==> src/rtl/alu_sequencer.sv <==
// alu_sequencer: single-issue sequencer for an external ALU.
// It accepts one instruction at a time and reads operands from an 8x8
// register file. It drives registered operands to the ALU for ALU_LAT cycles,
// then writes the result and/or flags back at the end of a one-cycle WB state.
module alu_sequencer #(
  parameter int ALU_LAT = 1
) (
  input  logic       clk,
  input  logic       rst_n,
  input  logic       instr_valid,
  output logic       instr_ready,
  input  logic [7:0] instr_op,
  input  logic [2:0] instr_dst,
  input  logic [2:0] instr_src_a,
  input  logic [2:0] instr_src_b,
  input  logic       instr_imm_en,
  input  logic [7:0] instr_imm,
  output logic [7:0] alu_a,
  output logic [7:0] alu_b,
  output logic [7:0] alu_sel,
  input  logic [7:0] alu_x,
  input  logic [7:0] alu_flags,
  output logic [7:0] flags_q,
  output logic       done,
  output logic       err,
  input  logic [2:0] dbg_addr,
  output logic [7:0] dbg_data
);

  localparam logic [7:0] OP_DIV = 8'h04;
  localparam logic [7:0] OP_MOD = 8'h05;
  localparam logic [7:0] OP_CMP = 8'h0F;
  localparam logic [7:0] OP_MOV = 8'h80;

  typedef enum logic [1:0] {IDLE, EXEC, WB} state_t;

  state_t     state, state_nxt;
  logic [2:0] cnt;
  logic [2:0] dst_q;
  logic [7:0] rf [8];
  logic [7:0] opnd_a, opnd_b;
  logic       accept, legal;

  assign instr_ready = (state == IDLE);
  assign accept      = instr_valid && instr_ready;
  assign done        = (state == WB);
  assign dbg_data    = rf[dbg_addr];

  // Operand selection and legality of the offered instruction.
  always_comb begin
    opnd_a = rf[instr_src_a];
    opnd_b = rf[instr_src_b];
    legal  = 1'b0;
    if (instr_imm_en) opnd_b = instr_imm;
    // Load-immediate: MOV passes operand A, so the immediate goes there.
    if (instr_imm_en && instr_op == OP_MOV) opnd_a = instr_imm;
    if ((instr_op >= 8'h01 && instr_op <= 8'h0F) || instr_op == OP_MOV) legal = 1'b1;
    if ((instr_op == OP_DIV || instr_op == OP_MOD) && opnd_b == 8'h00) legal = 1'b0;
  end

  // Next-state logic: IDLE -> EXEC (ALU_LAT cycles) -> WB -> IDLE.
  always_comb begin
    state_nxt = state;
    case (state)
      IDLE:    if (accept && legal) state_nxt = EXEC;
      EXEC:    if (cnt == 3'd1) state_nxt = WB;
      WB:      state_nxt = IDLE;
      default: state_nxt = IDLE;
    endcase
  end

  // State register, latency counter, latched instruction and ALU drive.
  always_ff @(posedge clk or negedge rst_n) begin
    if (!rst_n) begin
      state   <= IDLE;
      cnt     <= '0;
      dst_q   <= '0;
      alu_a   <= '0;
      alu_b   <= '0;
      alu_sel <= '0;
      err     <= 1'b0;
    end else begin
      state <= state_nxt;
      err   <= accept && !legal;
      case (state)
        IDLE: begin
          if (accept && legal) begin
            cnt     <= 3'(ALU_LAT);
            dst_q   <= instr_dst;
            alu_a   <= opnd_a;
            alu_b   <= opnd_b;
            alu_sel <= instr_op;
          end
        end
        EXEC: cnt <= cnt - 3'd1;
        WB: begin
          alu_a   <= '0;
          alu_b   <= '0;
          alu_sel <= '0;
        end
        default: ;
      endcase
    end
  end

  // Architectural writeback on the edge that leaves WB.
  always_ff @(posedge clk or negedge rst_n) begin
    if (!rst_n) begin
      for (int i = 0; i < 8; i++) rf[i] <= '0;
      flags_q <= '0;
    end else if (state == WB) begin
      if (alu_sel != OP_CMP) rf[dst_q] <= alu_x;
      if (alu_sel != OP_MOV) flags_q <= alu_flags;
    end
  end

endmodule

==> config.mk <==
export PLATFORM = asap7
export DESIGN_NAME = alu_sequencer
export DESIGN_NICKNAME = d
export VERILOG_FILES = /design/src/rtl/alu_sequencer.sv
export SDC_FILE = /design/constraint.sdc
export NUM_CORES = 1
export LEC_CHECK = 0
export BUFFER_PORTS_ARGS = -buffer_cell BUFx2_ASAP7_75t_R
export CORE_UTILIZATION = 39
export CORNER = TC
export DETAILED_ROUTE_END_ITERATION = 8
export GPL_TIMING_DRIVEN = 0
export MAX_ROUTING_LAYER = M5
export SYNTH_ARGS = -nofsm -noshare
export SYNTH_HDL_FRONTEND = slang
export SYNTH_SLANG_ARGS = --single-unit
==> constraint.sdc <==
# times in ps, capacitances in fF
create_clock -name clk -period 750 [get_ports clk]
set_clock_uncertainty 5 [all_clocks]
set_input_delay 112.5 -clock clk [delete_from_list [all_inputs] [get_ports clk]]
set_output_delay 112.5 -clock clk [all_outputs]
set_load 2 [all_outputs]
==> asap7_excerpts/config.mk <==
# From asap7/config.mk (excerpt)
# The design's config.mk overrides what is set with ?=.
export DONT_USE_CELLS          = *x1p*_ASAP7* *xp*_ASAP7*
export DONT_USE_CELLS          += SDF* ICG*
export MIN_ROUTING_LAYER       ?= M2
export MIN_CLK_ROUTING_LAYER   ?= M4
export MAX_ROUTING_LAYER       ?= M7
==> asap7_excerpts/tech.lef <==
# From asap7/lef/asap7_tech_1x_201209.lef (excerpt)
LAYER M1
  TYPE ROUTING ;
  DIRECTION VERTICAL ;
  PITCH 0.036 ;
  WIDTH 0.018 ;
END M1
LAYER M2
  TYPE ROUTING ;
  DIRECTION HORIZONTAL ;
  WIDTH 0.018 ;
  PITCH 0.045 0.036 ;
END M2
LAYER M3
  TYPE ROUTING ;
  DIRECTION VERTICAL ;
  PITCH 0.036 ;
  WIDTH 0.018 ;
END M3
LAYER M4
  TYPE ROUTING ;
  DIRECTION HORIZONTAL ;
  PITCH 0.048 ;
  WIDTH 0.024 ;
END M4
LAYER M5
  TYPE ROUTING ;
  DIRECTION VERTICAL ;
  PITCH 0.048 ;
  WIDTH 0.024 ;
END M5
LAYER M6
  TYPE ROUTING ;
  DIRECTION HORIZONTAL ;
  PITCH 0.064 ;
  WIDTH 0.032 ;
END M6
LAYER M7
  TYPE ROUTING ;
  DIRECTION VERTICAL ;
  PITCH 0.064 ;
  WIDTH 0.032 ;
  TYPE ROUTING ;
  DIRECTION VERTICAL ;
END M7
# From asap7/lef/asap7sc7p5t_28_R_1x_220121a.lef (excerpt)
SITE asap7sc7p5t
  CLASS CORE ;
  SIZE 0.054 BY 0.270 ;
END asap7sc7p5t
==> asap7_excerpts/setRC.tcl <==
# From asap7/setRC.tcl (excerpt)
# kohm/um and fF/um, for estimates until the routed wires are extracted.
set_layer_rc -layer M2 -resistance 4.62311E-02 -capacitance 1.84542E-01
set_layer_rc -layer M3 -resistance 3.63251E-02 -capacitance 1.53955E-01
set_layer_rc -layer M4 -resistance 2.03083E-02 -capacitance 1.89434E-01
set_layer_rc -layer M5 -resistance 1.93005E-02 -capacitance 1.71593E-01
set_layer_rc -layer M6 -resistance 1.18619E-02 -capacitance 1.76146E-01
set_layer_rc -layer M7 -resistance 1.25311E-02 -capacitance 1.47030E-01
set_wire_rc -signal -resistance 3.23151E-02 -capacitance 1.73323E-01
set_wire_rc -clock -resistance 5.13971E-02 -capacitance 1.44549E-01
==> asap7_excerpts/cells.lib <==
/* Excerpt of the cell library that the flow read, with its values unchanged. It holds, for a
   selection of cell families, the type with the most total area after synthesis (run 1). It also
   covers part of the worst setup path after layout (run 1). Delay tables are given for some arcs of
   that path. Where several tables fit an arc's edges, the slowest sets its delay; tables that set
   no delay on this path are left out. Units and nominal conditions, the same in each file, are
   given once. Other cells, attributes and tables are omitted. */
/* asap7/lib/NLDM/asap7sc7p5t_AO_RVT_TT_nldm_211120.lib.gz */
library (asap7sc7p5t_AO_RVT_TT_nldm_211120) {
  delay_model : table_lookup;
  capacitive_load_unit (1,ff);
  leakage_power_unit : "1pW";
  time_unit : "1ps";
  voltage_unit : "1V";
  input_threshold_pct_fall : 50;
  input_threshold_pct_rise : 50;
  nom_temperature : 25;
  nom_voltage : 0.7;
  output_threshold_pct_fall : 50;
  output_threshold_pct_rise : 50;
  slew_lower_threshold_pct_fall : 10;
  slew_lower_threshold_pct_rise : 10;
  slew_upper_threshold_pct_fall : 90;
  slew_upper_threshold_pct_rise : 90;
  operating_conditions (PVT_0P7V_25C) {
    process : 1;
    temperature : 25;
    voltage : 0.7;
  }
  cell (AO21x1_ASAP7_75t_R) {
    area : 0.08748;
    leakage_power () {
      value : 121.333;
    }
    pin (Y) {
      direction : output;
      function : "(A1 * A2) + (B)";
    }
    pin (A1) {
      direction : input;
      capacitance : 0.556025;
    }
    pin (A2) {
      direction : input;
      capacitance : 0.57002;
    }
    pin (B) {
      direction : input;
      capacitance : 0.570737;
    }
  }
}
/* asap7/lib/NLDM/asap7sc7p5t_INVBUF_RVT_TT_nldm_220122.lib.gz */
library (asap7sc7p5t_INVBUF_RVT_TT_nldm_211120) {
  lu_table_template (delay_template_7x7_x1) {
    variable_1 : input_net_transition;
    variable_2 : total_output_net_capacitance;
  }
  cell (BUFx2_ASAP7_75t_R) {
    area : 0.0729;
    pin (Y) {
      direction : output;
      function : "A";
      timing () {
        related_pin : "A";
        timing_sense : positive_unate;
        timing_type : combinational;
        cell_fall (delay_template_7x7_x1) {
          index_1 ("5, 10, 20, 40, 80, 160, 320");
          index_2 ("1.44, 2.88, 5.76, 11.52, 23.04, 46.08, 92.16");
          values ( \
            "18.469, 21.5177, 26.7805, 36.4587, 55.2937, 92.8053, 167.651", \
            "20.1543, 23.2247, 28.4881, 38.1668, 57.0363, 94.5265, 169.396", \
            "23.8343, 26.8191, 32.0155, 41.7962, 60.6564, 98.2173, 173.081", \
            "30.2713, 33.4216, 38.7057, 48.4234, 67.1997, 104.667, 179.54", \
            "39.1506, 42.5447, 48.1008, 57.9234, 76.8625, 114.324, 189.127", \
            "51.4428, 55.2048, 61.1634, 71.2342, 90.1515, 127.804, 202.553", \
            "67.8243, 72.1925, 78.8022, 89.4095, 108.375, 145.638, 220.33" \
          );
        }
      }
    }
    pin (A) {
      direction : input;
      capacitance : 0.534279;
    }
  }
  cell (INVx1_ASAP7_75t_R) {
    area : 0.04374;
    leakage_power () {
      value : 51.1588;
    }
    pin (Y) {
      direction : output;
      function : "!A";
    }
    pin (A) {
      direction : input;
      capacitance : 0.619928;
    }
  }
}
/* asap7/lib/NLDM/asap7sc7p5t_OA_RVT_TT_nldm_211120.lib.gz */
library (asap7sc7p5t_OA_RVT_TT_nldm_211120) {
  lu_table_template (delay_template_7x7_x1) {
    variable_1 : input_net_transition;
    variable_2 : total_output_net_capacitance;
  }
  cell (OA211x2_ASAP7_75t_R) {
    area : 0.11664;
    pin (Y) {
      direction : output;
      function : "(A1 * B * C) + (A2 * B * C)";
      timing () {
        related_pin : "C";
        timing_sense : positive_unate;
        timing_type : combinational;
        when : "(A1 * A2 * B)";
        cell_fall (delay_template_7x7_x1) {
          index_1 ("5, 10, 20, 40, 80, 160, 320");
          index_2 ("1.44, 2.88, 5.76, 11.52, 23.04, 46.08, 92.16");
          values ( \
            "37.0058, 41.0607, 47.5157, 58.1901, 77.7215, 115.512, 190.652", \
            "38.6479, 42.7264, 49.1665, 59.8445, 79.4002, 117.215, 192.336", \
            "42.104, 46.1781, 52.5883, 63.3702, 82.926, 120.724, 195.861", \
            "49.774, 53.8421, 60.2916, 71.0875, 90.6308, 128.458, 203.58", \
            "64.0913, 68.2256, 74.6866, 85.4773, 104.973, 142.811, 217.838", \
            "86.499, 91.0953, 98.195, 109.334, 129.061, 166.855, 241.953", \
            "118.42, 123.889, 131.769, 143.737, 163.894, 201.632, 276.585" \
          );
        }
      }
    }
    pin (A1) {
      direction : input;
      capacitance : 0.488092;
    }
    pin (A2) {
      direction : input;
      capacitance : 0.516908;
    }
    pin (B) {
      direction : input;
      capacitance : 0.393812;
    }
    pin (C) {
      direction : input;
      capacitance : 0.404454;
    }
  }
  cell (OA21x2_ASAP7_75t_R) {
    area : 0.10206;
    leakage_power () {
      value : 177.822;
    }
    pin (Y) {
      direction : output;
      function : "(A1 * B) + (A2 * B)";
    }
    pin (A1) {
      direction : input;
      capacitance : 0.554684;
    }
    pin (A2) {
      direction : input;
      capacitance : 0.584891;
    }
    pin (B) {
      direction : input;
      capacitance : 0.572654;
    }
  }
}
/* asap7/lib/NLDM/asap7sc7p5t_SEQ_RVT_TT_nldm_220123.lib */
library (asap7sc7p5t_SEQ_RVT_TT_nldm_220123) {
  cell (DFFASRHQNx1_ASAP7_75t_R) {
    area : 0.37908;
    leakage_power () {
      value : 288.555;
    }
    pin (QN) {
      direction : output;
      function : "IQN";
    }
    pin (CLK) {
      direction : input;
      capacitance : 0.462899;
    }
    pin (D) {
      direction : input;
      capacitance : 0.561679;
    }
    pin (RESETN) {
      direction : input;
      capacitance : 0.73979;
    }
    pin (SETN) {
      direction : input;
      capacitance : 1.07945;
    }
    ff (IQN,IQNN) {
      clear : "!SETN";
      clocked_on : "CLK";
      next_state : "!D";
      preset : "!RESETN";
    }
  }
}
/* asap7/lib/NLDM/asap7sc7p5t_SIMPLE_RVT_TT_nldm_211120.lib.gz */
library (asap7sc7p5t_SIMPLE_RVT_TT_nldm_211120) {
  lu_table_template (delay_template_7x7_x1) {
    variable_1 : input_net_transition;
    variable_2 : total_output_net_capacitance;
  }
  cell (NAND2x1_ASAP7_75t_R) {
    area : 0.08748;
    leakage_power () {
      value : 91.2355;
    }
    pin (Y) {
      direction : output;
      function : "(!A) + (!B)";
    }
    pin (A) {
      direction : input;
      capacitance : 0.990183;
    }
    pin (B) {
      direction : input;
      capacitance : 0.990331;
    }
  }
  cell (OR3x1_ASAP7_75t_R) {
    area : 0.08748;
    pin (Y) {
      direction : output;
      function : "(A) + (B) + (C)";
      timing () {
        related_pin : "B";
        timing_sense : positive_unate;
        timing_type : combinational;
        cell_fall (delay_template_7x7_x1) {
          index_1 ("5, 10, 20, 40, 80, 160, 320");
          index_2 ("0.72, 1.44, 2.88, 5.76, 11.52, 23.04, 46.08");
          values ( \
            "27.4302, 31.0292, 36.947, 47.2419, 66.3424, 103.807, 178.462", \
            "28.5706, 32.1562, 38.094, 48.3869, 67.5059, 104.964, 179.622", \
            "30.9661, 34.5532, 40.4876, 50.7821, 69.9154, 107.366, 182.025", \
            "35.4464, 39.0772, 45.0603, 55.3883, 74.5117, 111.955, 186.613", \
            "42.1911, 46.0072, 52.2006, 62.8343, 82.1971, 119.682, 194.327", \
            "52.2049, 56.285, 62.7755, 73.5906, 93.0974, 131.046, 205.641", \
            "67.7803, 72.1708, 79.2073, 90.3937, 110.074, 147.822, 223.104" \
          );
        }
      }
    }
    pin (A) {
      direction : input;
      capacitance : 0.591509;
    }
    pin (B) {
      direction : input;
      capacitance : 0.553062;
    }
    pin (C) {
      direction : input;
      capacitance : 0.553348;
    }
  }
}
; Use of the excerpt's cells after synthesis (run 1)
[synth_cells_by_type]
columns = cell, n, total_area_um2
row1 = DFFASRHQNx1, 105, 39.803
row2 = NAND2x1, 149, 13.035
row3 = OA21x2, 91, 9.287
row4 = OA211x2, 72, 8.398
row5 = AO21x1, 64, 5.599
row6 = INVx1, 97, 4.243
row7 = BUFx2, 42, 3.062
row8 = OR3x1, 26, 2.274
row9 = types not in the excerpt (23), 121, 14.099
row10 = all cells, 767, 99.800

; Cell delays on the worst setup path of the routed design (run 1)
; With extracted wires. A load is pins plus wire; the timer also models wire resistance, so a delay can differ from the table's value at that load.
[layout_path_start]
path_kind = input to output
input_arrival_ps = 112.5
[layout_path_arcs]
columns = cell, pins, edge_in_out, input_wire_delay_ps, in_slew_ps, output_load_fF, cell_delay_ps, t_out_ps
row1 = BUFx2, A -> Y, rise -> rise, 0.1, 0.3, 11.30, 35.1, 147.7
row2 = INVx1, A -> Y, rise -> fall, 2.6, 56.5, 7.11, 44.2, 194.5
row3 = OA211x2, C -> Y, fall -> fall, 0.7, 59.9, 0.78, 55.0, 250.2
row4 = OR3x1, B -> Y, fall -> fall, 0.1, 13.8, 1.44, 33.0, 283.2
row5 = OA21x2, B -> Y, fall -> fall, 0.2, 17.3, 1.15, 20.7, 304.1
row6 = BUFx2, A -> Y, fall -> fall, 0.2, 11.3, 2.40, 22.5, 326.8
[layout_capture]
t_arrival_ps = 327.1
t_required_ps = 632.5
path_slack_ps = 305.4

==> impl_metrics.xml, run 1 <==
<?xml version="1.0" encoding="UTF-8"?>
<metrics>
  <group name="run_status">
    <metric name="run_status" unit="">finished, final reports clean</metric>
  </group>
  <group name="yosys">
    <metric name="post_synth_main_area_contributors" unit="">DFFASRHQNx1, NAND2x1, OA21x2, OA211x2, AO21x1</metric>
    <metric name="postSynthCellCount" unit="">767</metric>
    <metric name="synth_top_area_share" unit="%">39.9</metric>
    <metric name="mappedNetlistArea" unit="µm²">99.8</metric>
    <metric name="syn_avg_cell_area" unit="µm²">0.130</metric>
    <metric name="yosysUniqueCellTypes" unit="">31</metric>
    <metric name="synthArstFlopShare" unit="%">100</metric>
    <metric name="dominantRegCellSynth" unit="">DFFASRHQNx1</metric>
    <metric name="synth_largest_area_cell" unit="">DFFASRHQNx1</metric>
    <metric name="yosys.cell_count.top_type" unit="">NAND2x1</metric>
    <metric name="ys_ff_latch" unit="">105</metric>
    <metric name="synth_warnings" unit="">1</metric>
    <metric name="yosysSeqAreaShare" unit="%">39.9</metric>
    <metric name="netlist_top_cells_count" unit="">NAND2x1, DFFASRHQNx1, INVx1</metric>
  </group>
  <group name="grt">
    <metric name="grt.overflow.total" unit="">0</metric>
    <metric name="grt_util_all_layers" unit="%">13.2</metric>
    <metric name="grt_pass1_vias" unit="">6903</metric>
    <metric name="grt_pass1_wl" unit="µm">4030</metric>
    <metric name="largest_net_degree_at_the_start_of_global_routing" unit="">41</metric>
  </group>
  <group name="floorplanning">
    <metric name="core_area" unit="µm²">249</metric>
    <metric name="placementRows" unit="">58</metric>
    <metric name="chipWidth" unit="µm">18.0</metric>
    <metric name="starting_density_of_the_core" unit="%">40.0</metric>
    <metric name="dieArea" unit="µm²">324</metric>
    <metric name="die_height" unit="µm">18.0</metric>
    <metric name="io_pins" unit="">91</metric>
  </group>
  <group name="pwr">
    <metric name="cellPowerDensity" unit="nW/µm²">5130</metric>
    <metric name="power.ir.vdd_worst" unit="mV">2.05</metric>
    <metric name="power.leakage" unit="nW">85.6</metric>
    <metric name="totalPowerFinal" unit="µW">599</metric>
  </group>
  <group name="detailed_routing">
    <metric name="wl_per_cell" unit="µm">2.52</metric>
    <metric name="drt-m2-wl" unit="µm">1120</metric>
    <metric name="via_count" unit="">7923</metric>
    <metric name="m3RoutedLength" unit="µm">1330</metric>
    <metric name="postRouteWirelength" unit="µm">2750</metric>
    <metric name="firstDrtPassIters" unit="">5</metric>
    <metric name="ant_nets" unit="">0</metric>
    <metric name="routed-wl-m4" unit="µm">256</metric>
    <metric name="drt_iter0_markers" unit="">150</metric>
    <metric name="routed_via_density" unit="">7.28</metric>
    <metric name="remaining_drc_errors" unit="">0</metric>
    <metric name="dr.max_layer_used" unit="">M5</metric>
  </group>
  <group name="final_layout">
    <metric name="syn_to_final_growth" unit="%">16.9</metric>
    <metric name="drive_above_1_share" unit="%">34.9</metric>
    <metric name="finish.instance_area" unit="µm²">117</metric>
    <metric name="layoutNonFillerInstCount" unit="">1088</metric>
    <metric name="final_net_count" unit="">1016</metric>
    <metric name="num_antenna_cells" unit="">0</metric>
    <metric name="fin_util" unit="%">46.8</metric>
  </group>
  <group name="cts">
    <metric name="cts_inserted_buffers" unit="">9</metric>
    <metric name="tritoncts" unit="">done</metric>
    <metric name="clock_latency" unit="ps">72</metric>
    <metric name="cts_post_setup_buffers_inserted" unit="">0</metric>
    <metric name="ctsRootBufferMaster" unit="">BUFx4</metric>
    <metric name="clk_pin_slew_worst_paths" unit="ps">32</metric>
    <metric name="clock_tree.buffer_depth" unit="">2</metric>
    <metric name="ctsHtreeMaxLevel" unit="">3</metric>
    <metric name="clock_sinks" unit="">105</metric>
    <metric name="holdBufCountCts" unit="">0</metric>
    <metric name="post_cts_resized" unit="">0</metric>
  </group>
  <group name="worst_setup_path">
    <metric name="required" unit="ps">633</metric>
    <metric name="setup.worst_path.class" unit="">input pin to output pin</metric>
    <metric name="worstPathMaxFanout" unit="">10</metric>
    <metric name="cp-start-kind" unit="">input pin</metric>
    <metric name="cp_data_arrival_time" unit="ps">327</metric>
    <metric name="critical_path.endpoint_type" unit="">output pin</metric>
  </group>
  <group name="timing">
    <metric name="finalHoldViolCount" unit="">0</metric>
    <metric name="worst_slew_pin_slew" unit="ps">96.8</metric>
    <metric name="rsz_0062_raised_after_global_routing" unit="">no</metric>
    <metric name="fin_ws" unit="ps">305</metric>
    <metric name="setup_tns" unit="ps">0</metric>
    <metric name="slew_headroom" unit="%">69.8</metric>
    <metric name="final.min_clock_period" unit="ps">445</metric>
    <metric name="fraction_of_the_cycle_the_final_worst_path_needs" unit="%">59.3</metric>
    <metric name="maxSlewViolCount" unit="">0</metric>
    <metric name="worst_slack_on_hold_paths" unit="ps">40.6</metric>
    <metric name="setup_violations" unit="">0</metric>
    <metric name="fmaxAchievable" unit="MHz">2250</metric>
  </group>
  <group name="placed_design">
    <metric name="placement.io_buffers" unit="">84</metric>
    <metric name="gpl.final_weighted_congestion" unit="">0.701</metric>
    <metric name="placement.cell_area" unit="µm²">115</metric>
    <metric name="hpwlAfterDp" unit="µm">2090</metric>
    <metric name="post_placement_cell_count" unit="">1073</metric>
    <metric name="dp_slack" unit="ps">241</metric>
  </group>
  <group name="flow_run">
    <metric name="drv_cap" unit="">0</metric>
  </group>
  <group name="hold_path">
    <metric name="hold_path_class" unit="">input pin to async pin</metric>
  </group>
</metrics>
-- routing by layer --
| layer | vias to the layer above | track usage (%) |
|---|---|---|
| M7 | - | - |
| M6 | 0 | - |
| M5 | 0 | 1.77 |
| M4 | 52 | 2.27 |
| M3 | 491 | 20.4 |
| M2 | 4500 | 24.9 |
| M1 | 2880 | - |
-- cells by family (layout without fill, tap and decap cells) --
group / after synthesis / count (layout) / share of synthesized area (%)
and+or+nand+nor: 241 / 241 / 21.4
buffers and inverters: 150 / 251 / 8.98
AOI/OAI and AO/OA: 268 / 268 / 29.3
other: 1 / 105 / 0.0438
DFF: 105 / 105 / 39.9
xor gates and xnor gates: 2 / 2 / 0.321
-- worst paths after layout --
check                                           from                      to  slack [ps]  cells past startpoint
worst min-delay path                           rst_n  flags_q[4]$_DFFE_PN0P_          41                      1
min in group clk                         instr_valid           err$_DFF_PN0_          50                      2
worst min register to register  alu_a[6]$_DFFE_PN0P_    alu_a[6]$_DFFE_PN0P_          50                      1
worst max register to register     rf[5]$_DFFE_PN0P_    alu_a[4]$_DFFE_PN0P_         336                     10
max in group asynchronous                      rst_n      rf[52]$_DFFE_PN0P_         606                      2
worst max-delay path                     dbg_addr[0]             dbg_data[2]         305                      6
-- critical path, cell delays in order --
cell	delay (ps)
BUFx2	35
INVx1	44
OA211x2	55
OR3x1	33
OA21x2	21
BUFx2	23
-- cells in the final DEF, fill, tap and decap left out, types with 3 or more instances in the layout --
cell type,instances
NAND2x1,149
BUFx2,125
OR4x1,5
OA21x2,91
BUFx6f,3
OAI21x1,3
AND2x2,9
OA31x2,4
OA211x2,72
AOI21x1,7
AO21x1,64
TIEHIx1,105
NOR2x1,35
BUFx12f,3
OAI22x1,23
OR3x1,26
BUFx4,9
OR2x2,3
INVx1,97
AND3x1,9
BUFx3,4
DFFASRHQNx1,105
-- power by group --
part	internal [mW]	switching, mW
Sequential	0.199	0.0515
Clock	0.0272	0.0608
Combinational	0.137	0.123
-- state kept, by name, summed over array words and instances (netlist names) --
register and count:
alu_a 8, err 1, alu_b 8, rf 64, flags_q 8, alu_sel 8, dst_q 3, state 2
cnt 3
-- final cells by class --
cell class | instances | area (µm²)
flip-flops and latches | 105 | 39.8
clock inverters | 6 | 1.05
inverters | 98 | 4.30
tie cells | 105 | 4.59
plain buffers | 52 | 4.67
multi-input cells | 511 | 51.0
repair buffers | 86 | 7.01
well taps | 116 | 3.38
fillers | 1414 | 133
clock buffers | 9 | 0.919
Power figures use the tool's default switching activity.
==> run 2: changes to the inputs <==
==> constraint.sdc (replaced) <==
# times in ps, capacitances in fF
create_clock -name clk -period 370 [get_ports clk]
set_clock_uncertainty 5 [all_clocks]
set_input_delay 55.5 -clock clk [delete_from_list [all_inputs] [get_ports clk]]
set_output_delay 55.5 -clock clk [all_outputs]
set_load 2 [all_outputs]
==> impl_metrics.xml, run 2 (synthesized netlist as in run 1, its figures left out) <==
<?xml version="1.0" encoding="UTF-8"?>
<metrics>
  <group name="run_status">
    <metric name="run_status" unit="">finished with violations</metric>
    <metric name="violations_in_the_final_reports" unit="">negative setup slack</metric>
  </group>
  <group name="final_layout">
    <metric name="most_frequent_cells_in_the_layout" unit="">NAND2x1, BUFx2, DFFASRHQNx1, TIEHIx1, INVx1</metric>
    <metric name="num_antenna_cells" unit="">0</metric>
    <metric name="drive_above_1_share" unit="%">39.3</metric>
    <metric name="regMostFlops" unit="">rf</metric>
    <metric name="final_net_count" unit="">1079</metric>
    <metric name="largest_reg_flops" unit="">64</metric>
    <metric name="syn_to_final_growth" unit="%">23.8</metric>
    <metric name="layout.cells.most_common" unit="">NAND2x1</metric>
  </group>
  <group name="worst_setup_path">
    <metric name="ff2ff_setup_slack" unit="ps">-10</metric>
    <metric name="worstPathMaxFanout" unit="">6</metric>
    <metric name="setup.worst_path.class" unit="">flop to flop</metric>
    <metric name="worstReg2RegEnd" unit="">alu_sel[2]$_DFFE_PN0P_</metric>
    <metric name="cp-start-kind" unit="">flop</metric>
    <metric name="worstRegToRegCells" unit="">10</metric>
    <metric name="cp_data_arrival_time" unit="ps">424</metric>
    <metric name="rr_startpoint" unit="">rf[58]$_DFFE_PN0P_</metric>
    <metric name="cp-startpoint" unit="">rf[58]$_DFFE_PN0P_</metric>
    <metric name="timing.critical_path.to" unit="">alu_sel[2]$_DFFE_PN0P_</metric>
    <metric name="critical_path.endpoint_type" unit="">flop</metric>
    <metric name="required" unit="ps">414</metric>
  </group>
  <group name="detailed_routing">
    <metric name="routed-wl-m4" unit="µm">278</metric>
    <metric name="ant_nets" unit="">0</metric>
    <metric name="wl_per_cell" unit="µm">2.48</metric>
    <metric name="via_count" unit="">8198</metric>
    <metric name="remaining_drc_errors" unit="">0</metric>
    <metric name="m3RoutedLength" unit="µm">1420</metric>
    <metric name="firstDrtPassIters" unit="">4</metric>
    <metric name="routed_via_density" unit="">7.12</metric>
    <metric name="drt_iter0_markers" unit="">158</metric>
    <metric name="drt-m2-wl" unit="µm">1130</metric>
    <metric name="postRouteWirelength" unit="µm">2860</metric>
  </group>
  <group name="floorplanning">
    <metric name="dieArea" unit="µm²">324</metric>
    <metric name="core_area" unit="µm²">249</metric>
    <metric name="starting_density_of_the_core" unit="%">40.0</metric>
    <metric name="die_height" unit="µm">18.0</metric>
    <metric name="chipWidth" unit="µm">18.0</metric>
    <metric name="placementRows" unit="">58</metric>
    <metric name="io_pins" unit="">91</metric>
  </group>
  <group name="timing">
    <metric name="setup_violations" unit="">25</metric>
    <metric name="rsz_0062_raised_after_global_routing" unit="">yes</metric>
    <metric name="worst_slack_on_hold_paths" unit="ps">4.08</metric>
    <metric name="fraction_of_the_cycle_the_final_worst_path_needs" unit="%">103</metric>
    <metric name="worst_slew_pin_slew" unit="ps">90.9</metric>
    <metric name="maxSlewViolCount" unit="">0</metric>
    <metric name="final.min_clock_period" unit="ps">380</metric>
    <metric name="slew_headroom" unit="%">71.6</metric>
    <metric name="fmaxAchievable" unit="MHz">2630</metric>
    <metric name="finalHoldViolCount" unit="">0</metric>
    <metric name="fin_ws" unit="ps">-9.72</metric>
    <metric name="setup_tns" unit="ps">-202</metric>
  </group>
  <group name="cts">
    <metric name="clock_tree.buffer_depth" unit="">2</metric>
    <metric name="cts_inserted_buffers" unit="">9</metric>
    <metric name="tritoncts" unit="">done</metric>
    <metric name="clk_pin_slew_worst_paths" unit="ps">32</metric>
    <metric name="clock_latency" unit="ps">71</metric>
    <metric name="clock_sinks" unit="">105</metric>
    <metric name="ctsHtreeMaxLevel" unit="">3</metric>
    <metric name="ctsRootBufferMaster" unit="">BUFx4</metric>
  </group>
  <group name="grt">
    <metric name="grt_util_all_layers" unit="%">13.8</metric>
    <metric name="grt_pass1_wl" unit="µm">4230</metric>
    <metric name="grt.overflow.total" unit="">0</metric>
    <metric name="largest_net_degree_at_the_start_of_global_routing" unit="">44</metric>
    <metric name="grt_pass1_vias" unit="">7303</metric>
  </group>
  <group name="placed_design">
    <metric name="hpwlAfterDp" unit="µm">2100</metric>
    <metric name="placement.io_buffers" unit="">84</metric>
    <metric name="gpl.final_weighted_congestion" unit="">0.692</metric>
  </group>
  <group name="pwr">
    <metric name="power.ir.vdd_worst" unit="mV">4.69</metric>
    <metric name="cellPowerDensity" unit="nW/µm²">10400</metric>
    <metric name="power.leakage" unit="nW">98.4</metric>
  </group>
  <group name="flow_run">
    <metric name="drv_cap" unit="">0</metric>
  </group>
  <group name="hold_path">
    <metric name="hold_path_class" unit="">input pin to flop</metric>
  </group>
</metrics>
## run 2: changes by cell type in the layout (fill, tap and decap cells not counted), moves of 2 or more
cell          delta
BUFx3           +37
CKINVDCx5p33     +2
BUFx2           +15
BUFx12f          +3
INVx1            -3
INVx2            +3
BUFx6f           +8
## run 2: cell type report
type	instances	area [µm²]
repair buffers	148	12.8
multi-input cells	512	51.2
fillers	1443	126
clock inverters	5	1.15
clock buffers	11	1.20
flip-flops and latches	105	39.8
inverters	98	4.34
tie cells	105	4.59
well taps	116	3.38
plain buffers	52	5.09
## run 2: power by group
part	total, mW	switching (mW)	leakage (nW)	internal, mW
clock network	0.191	0.123	2.11	0.0674
registers	0.494	0.0902	16.1	0.404
logic	0.596	0.279	80.2	0.317
total	1.28	0.492	98.4	0.788
## run 2: worst min-delay path by stage
stage,startpoint,endpoint,slack [ps],cells after the start
6_report,instr_imm[4],alu_a[4]$_DFFE_PN0P_,4,3
5_1_grt,instr_imm[2],alu_b[2]$_DFFE_PN0P_,0.07,3
4_1_cts,instr_imm[4],alu_a[4]$_DFFE_PN0P_,2,3
3_5_place_dp,alu_a[2]$_DFFE_PN0P_,alu_a[2]$_DFFE_PN0P_,52,1
2_1_floorplan,rst_n,alu_a[0]$_DFFE_PN0P_,29,0
3_3_place_gp,alu_a[2]$_DFFE_PN0P_,alu_a[2]$_DFFE_PN0P_,52,1
## run 2: repair_timing
action | 4_1_cts | 5_1_grt
hold buffers | 15 | 0
endpoints found under the hold margin | 34 | 0
endpoints found under the setup margin | 28 | 30
gates resized for setup | 11 | 10
cloned | 1 | 3
setup buffers | 34 | 10
pin swaps | 10 | 11
## run 2: layer usage
metal / global-route usage [%] / share of wire (%) / vias up
M7: - / 0 / -
M3: 22.0 / 50 / 526
M4: 2.10 / 9.7 / 43
M2: 25.9 / 39 / 4621
M5: 1.50 / 1.3 / 0
M6: - / 0 / 0
M1: - / - / 3008
## run 2: worst max-delay path, stage by stage, from the launching register on
cell	delay (ps)
DFFASRHQNx1	67
INVx1	20
OA211x2	35
OA21x2	24
AO21x1	28
OR4x1	38
OR4x2	52
AO21x1	27
BUFx6f	25
BUFx12f	22
OAI22x1	15
## run 2: through the flow
step                      std cells  cell area [µm²]  setup slack, ps  utilization [%]  total power [mW]
after floorplan                 871              105            -23.7                -             0.910
after CTS                      1139              122            -6.99             48.9              1.27
after global placement         1071              114            -78.1             45.8              1.04
final                          1152              124            -9.72             49.5              1.28
after detailed placement       1073              115            -76.6             46.1              1.05
after global routing           1152              124            -15.5             49.5              1.33
==> run 3: changes to the inputs <==
--- a/config.mk
+++ b/config.mk
@@ -6,11 +6,14 @@
 export NUM_CORES = 1
 export LEC_CHECK = 0
 export BUFFER_PORTS_ARGS = -buffer_cell BUFx2_ASAP7_75t_R
+export CELL_PAD_IN_SITES_DETAIL_PLACEMENT = 1
+export CELL_PAD_IN_SITES_GLOBAL_PLACEMENT = 1
 export CORE_UTILIZATION = 39
 export CORNER = TC
 export DETAILED_ROUTE_END_ITERATION = 8
 export GPL_TIMING_DRIVEN = 0
 export MAX_ROUTING_LAYER = M5
+export PLACE_DENSITY_LB_ADDON = 0.1
 export SYNTH_ARGS = -nofsm -noshare
 export SYNTH_HDL_FRONTEND = slang
 export SYNTH_SLANG_ARGS = --single-unit
==> impl_metrics.xml, run 3 (synthesized netlist as in run 1, its figures left out) <==
<?xml version="1.0" encoding="UTF-8"?>
<metrics>
  <group name="grt">
    <metric name="largest_net_degree_at_the_start_of_global_routing" unit="">39</metric>
    <metric name="grt.overflow.total" unit="">0</metric>
    <metric name="grt_pass1_vias" unit="">7370</metric>
    <metric name="grt_pass1_wl" unit="µm">4390</metric>
    <metric name="grt_util_all_layers" unit="%">14.5</metric>
  </group>
  <group name="final_layout">
    <metric name="layout.filler_cells" unit="">1825</metric>
    <metric name="most_frequent_cells_in_the_layout" unit="">NAND2x1, BUFx2, DFFASRHQNx1, TIEHIx1, OA21x2</metric>
    <metric name="final_net_count" unit="">1085</metric>
    <metric name="fin_util" unit="%">49.5</metric>
    <metric name="syn_to_final_growth" unit="%">23.7</metric>
    <metric name="layout.cells.most_common" unit="">NAND2x1</metric>
    <metric name="regMostFlops" unit="">rf</metric>
    <metric name="layoutNonFillerInstCount" unit="">1158</metric>
    <metric name="num_antenna_cells" unit="">0</metric>
    <metric name="drive_above_1_share" unit="%">40.2</metric>
    <metric name="largest_reg_flops" unit="">64</metric>
  </group>
  <group name="pwr">
    <metric name="p_comb_share" unit="%">46.6</metric>
    <metric name="p_switching" unit="µW">503</metric>
    <metric name="totalPowerFinal" unit="mW">1.30</metric>
    <metric name="power.leakage" unit="nW">98.3</metric>
    <metric name="fraction_of_power_spent_switching_nets" unit="%">38.7</metric>
    <metric name="p_int" unit="µW">796</metric>
    <metric name="power.ir.vdd_worst" unit="mV">4.90</metric>
    <metric name="clock_power_share" unit="%">15.3</metric>
    <metric name="cellPowerDensity" unit="nW/µm²">10500</metric>
    <metric name="share_seq_of_total_power" unit="%">38.1</metric>
  </group>
  <group name="floorplanning">
    <metric name="dieArea" unit="µm²">324</metric>
    <metric name="io_pins" unit="">91</metric>
    <metric name="core_area" unit="µm²">249</metric>
    <metric name="starting_density_of_the_core" unit="%">40.0</metric>
    <metric name="die_height" unit="µm">18.0</metric>
    <metric name="placementRows" unit="">58</metric>
    <metric name="chipWidth" unit="µm">18.0</metric>
  </group>
  <group name="timing">
    <metric name="fin_ws" unit="ps">-4.31</metric>
    <metric name="setup_violations" unit="">22</metric>
    <metric name="final.min_clock_period" unit="ps">374</metric>
    <metric name="worst_slack_on_hold_paths" unit="ps">3.35</metric>
    <metric name="fraction_of_the_cycle_the_final_worst_path_needs" unit="%">101</metric>
    <metric name="maxSlewViolCount" unit="">0</metric>
    <metric name="fmaxAchievable" unit="MHz">2670</metric>
    <metric name="worst_slew_pin_slew" unit="ps">124</metric>
    <metric name="finalHoldViolCount" unit="">0</metric>
    <metric name="rsz_0062_raised_after_global_routing" unit="">yes</metric>
    <metric name="slew_headroom" unit="%">61.1</metric>
  </group>
  <group name="flow_run">
    <metric name="drv_cap" unit="">0</metric>
  </group>
  <group name="cts">
    <metric name="clock_latency" unit="ps">71</metric>
    <metric name="cts_inserted_buffers" unit="">9</metric>
    <metric name="ctsRootBufferMaster" unit="">BUFx4</metric>
    <metric name="clock_tree.buffer_depth" unit="">2</metric>
    <metric name="clk_pin_slew_worst_paths" unit="ps">33</metric>
    <metric name="ctsHtreeMaxLevel" unit="">3</metric>
    <metric name="tritoncts" unit="">done</metric>
    <metric name="clock_sinks" unit="">105</metric>
  </group>
  <group name="worst_setup_path">
    <metric name="cp-startpoint" unit="">rf[18]$_DFFE_PN0P_</metric>
    <metric name="cp-start-kind" unit="">flop</metric>
    <metric name="cp_data_arrival_time" unit="ps">419</metric>
    <metric name="worstReg2RegEnd" unit="">alu_b[7]$_DFFE_PN0P_</metric>
    <metric name="critical_path.endpoint_type" unit="">flop</metric>
    <metric name="rr_startpoint" unit="">rf[18]$_DFFE_PN0P_</metric>
    <metric name="ff2ff_setup_slack" unit="ps">-4</metric>
    <metric name="required" unit="ps">415</metric>
    <metric name="worstPathMaxFanout" unit="">6</metric>
    <metric name="worstRegToRegCells" unit="">10</metric>
    <metric name="setup.worst_path.class" unit="">flop to flop</metric>
  </group>
  <group name="detailed_routing">
    <metric name="firstDrtPassIters" unit="">4</metric>
    <metric name="remaining_drc_errors" unit="">0</metric>
    <metric name="wl_per_cell" unit="µm">2.62</metric>
    <metric name="via_count" unit="">8229</metric>
    <metric name="routed_via_density" unit="">7.11</metric>
    <metric name="drt_iter0_markers" unit="">145</metric>
    <metric name="postRouteWirelength" unit="µm">3040</metric>
    <metric name="ant_nets" unit="">0</metric>
  </group>
  <group name="placed_design">
    <metric name="hpwlAfterDp" unit="µm">2210</metric>
    <metric name="placement.io_buffers" unit="">84</metric>
    <metric name="dp_slack" unit="ps">-76.2</metric>
    <metric name="gpl.final_weighted_congestion" unit="">0.661</metric>
    <metric name="post_placement_cell_count" unit="">1073</metric>
  </group>
  <group name="hold_path">
    <metric name="hold_path_depth" unit="">3</metric>
    <metric name="holdPathEnd" unit="">alu_a[4]$_DFFE_PN0P_</metric>
    <metric name="hold_path_class" unit="">input pin to flop</metric>
    <metric name="worst_hold_startpoint" unit="">instr_imm[4]</metric>
  </group>
  <group name="run_status">
    <metric name="run_status" unit="">finished with violations</metric>
    <metric name="violations_in_the_final_reports" unit="">negative setup slack</metric>
  </group>
</metrics>
[run 3: changes by cell type in the layout (fill, tap and decap cells not counted), sizes merged]
| cell | before | now |
|---|---|---|
| CKINVDC | 3 | 1 |
| INV | 100 | 102 |
| BUF | 211 | 217 |
[run 3: power by group through the flow]
stage / Clock, mW / Combinational [mW] / Sequential (mW)
2_1_floorplan: 0 / 0.407 / 0.502
3_3_place_gp: 0 / 0.524 / 0.520
3_5_place_dp: 0 / 0.530 / 0.519
4_1_cts: 0.202 / 0.592 / 0.494
5_1_grt: 0.212 / 0.633 / 0.501
6_report: 0.199 / 0.606 / 0.494
[run 3: worst max path at each step]
stage	slack (ps)	endpoint	cells past startpoint
4_1_cts	-4	alu_a[3]$_DFFE_PN0P_	10
3_3_place_gp	-75	alu_b[0]$_DFFE_PN0P_	12
5_1_grt	-12	alu_a[4]$_DFFE_PN0P_	10
3_5_place_dp	-76	alu_b[0]$_DFFE_PN0P_	12
6_report	-4	alu_b[7]$_DFFE_PN0P_	10
2_1_floorplan	-24	alu_b[0]$_DFFE_PN0P_	11
[run 3: final cells by class]
cell class,instances,area [µm²],share of cell area (%)
inverters,98,4.42,3.58
well taps,116,3.38,2.74
plain buffers,52,5.09,4.12
multi-input cells,512,51.2,41.5
clock buffers,11,1.27,1.03
flip-flops and latches,105,39.8,32.3
tie cells,105,4.59,3.72
clock inverters,5,0.787,0.638
repair buffers,154,12.9,10.4
[run 3: through the flow]
step,instance area [µm²],TNS [ps]
2_1_floorplan,105,-423
3_3_place_gp,114,-1926
3_5_place_dp,115,-1979
4_1_cts,122,-44.4
5_1_grt,123,-241
6_report,123,-59.7
[run 3: timing repair]
item	4_1_cts	5_1_grt
hold endpoints to repair	46	6
endpoints found under the setup margin	30	28
setup buffers	35	9
pin swaps	2	8
gates resized for setup	9	16
hold buffers	16	4
gates cloned	1	4
[run 3: worst max-delay path, cell delays in order, from the launching register on]
cell and delay, ps:
DFFASRHQNx1 72, INVx2 15, OA211x2 33, AO21x1 24
AO21x1 28, OR4x1 38, OR4x2 49, AO21x1 26
BUFx6f 24, BUFx6f 24, OAI22x1 12
[run 3: per-layer routing]
| metal | track usage (%) | vias to the layer above | routed length [µm] |
|---|---|---|---|
| M7 | - | - | 0 |
| M6 | - | 0 | 0 |
| M5 | 2.04 | 0 | 45 |
| M4 | 1.56 | 39 | 183 |
| M3 | 23.8 | 380 | 1550 |
| M2 | 26.6 | 4790 | 1260 |
| M1 | - | 3020 | - |
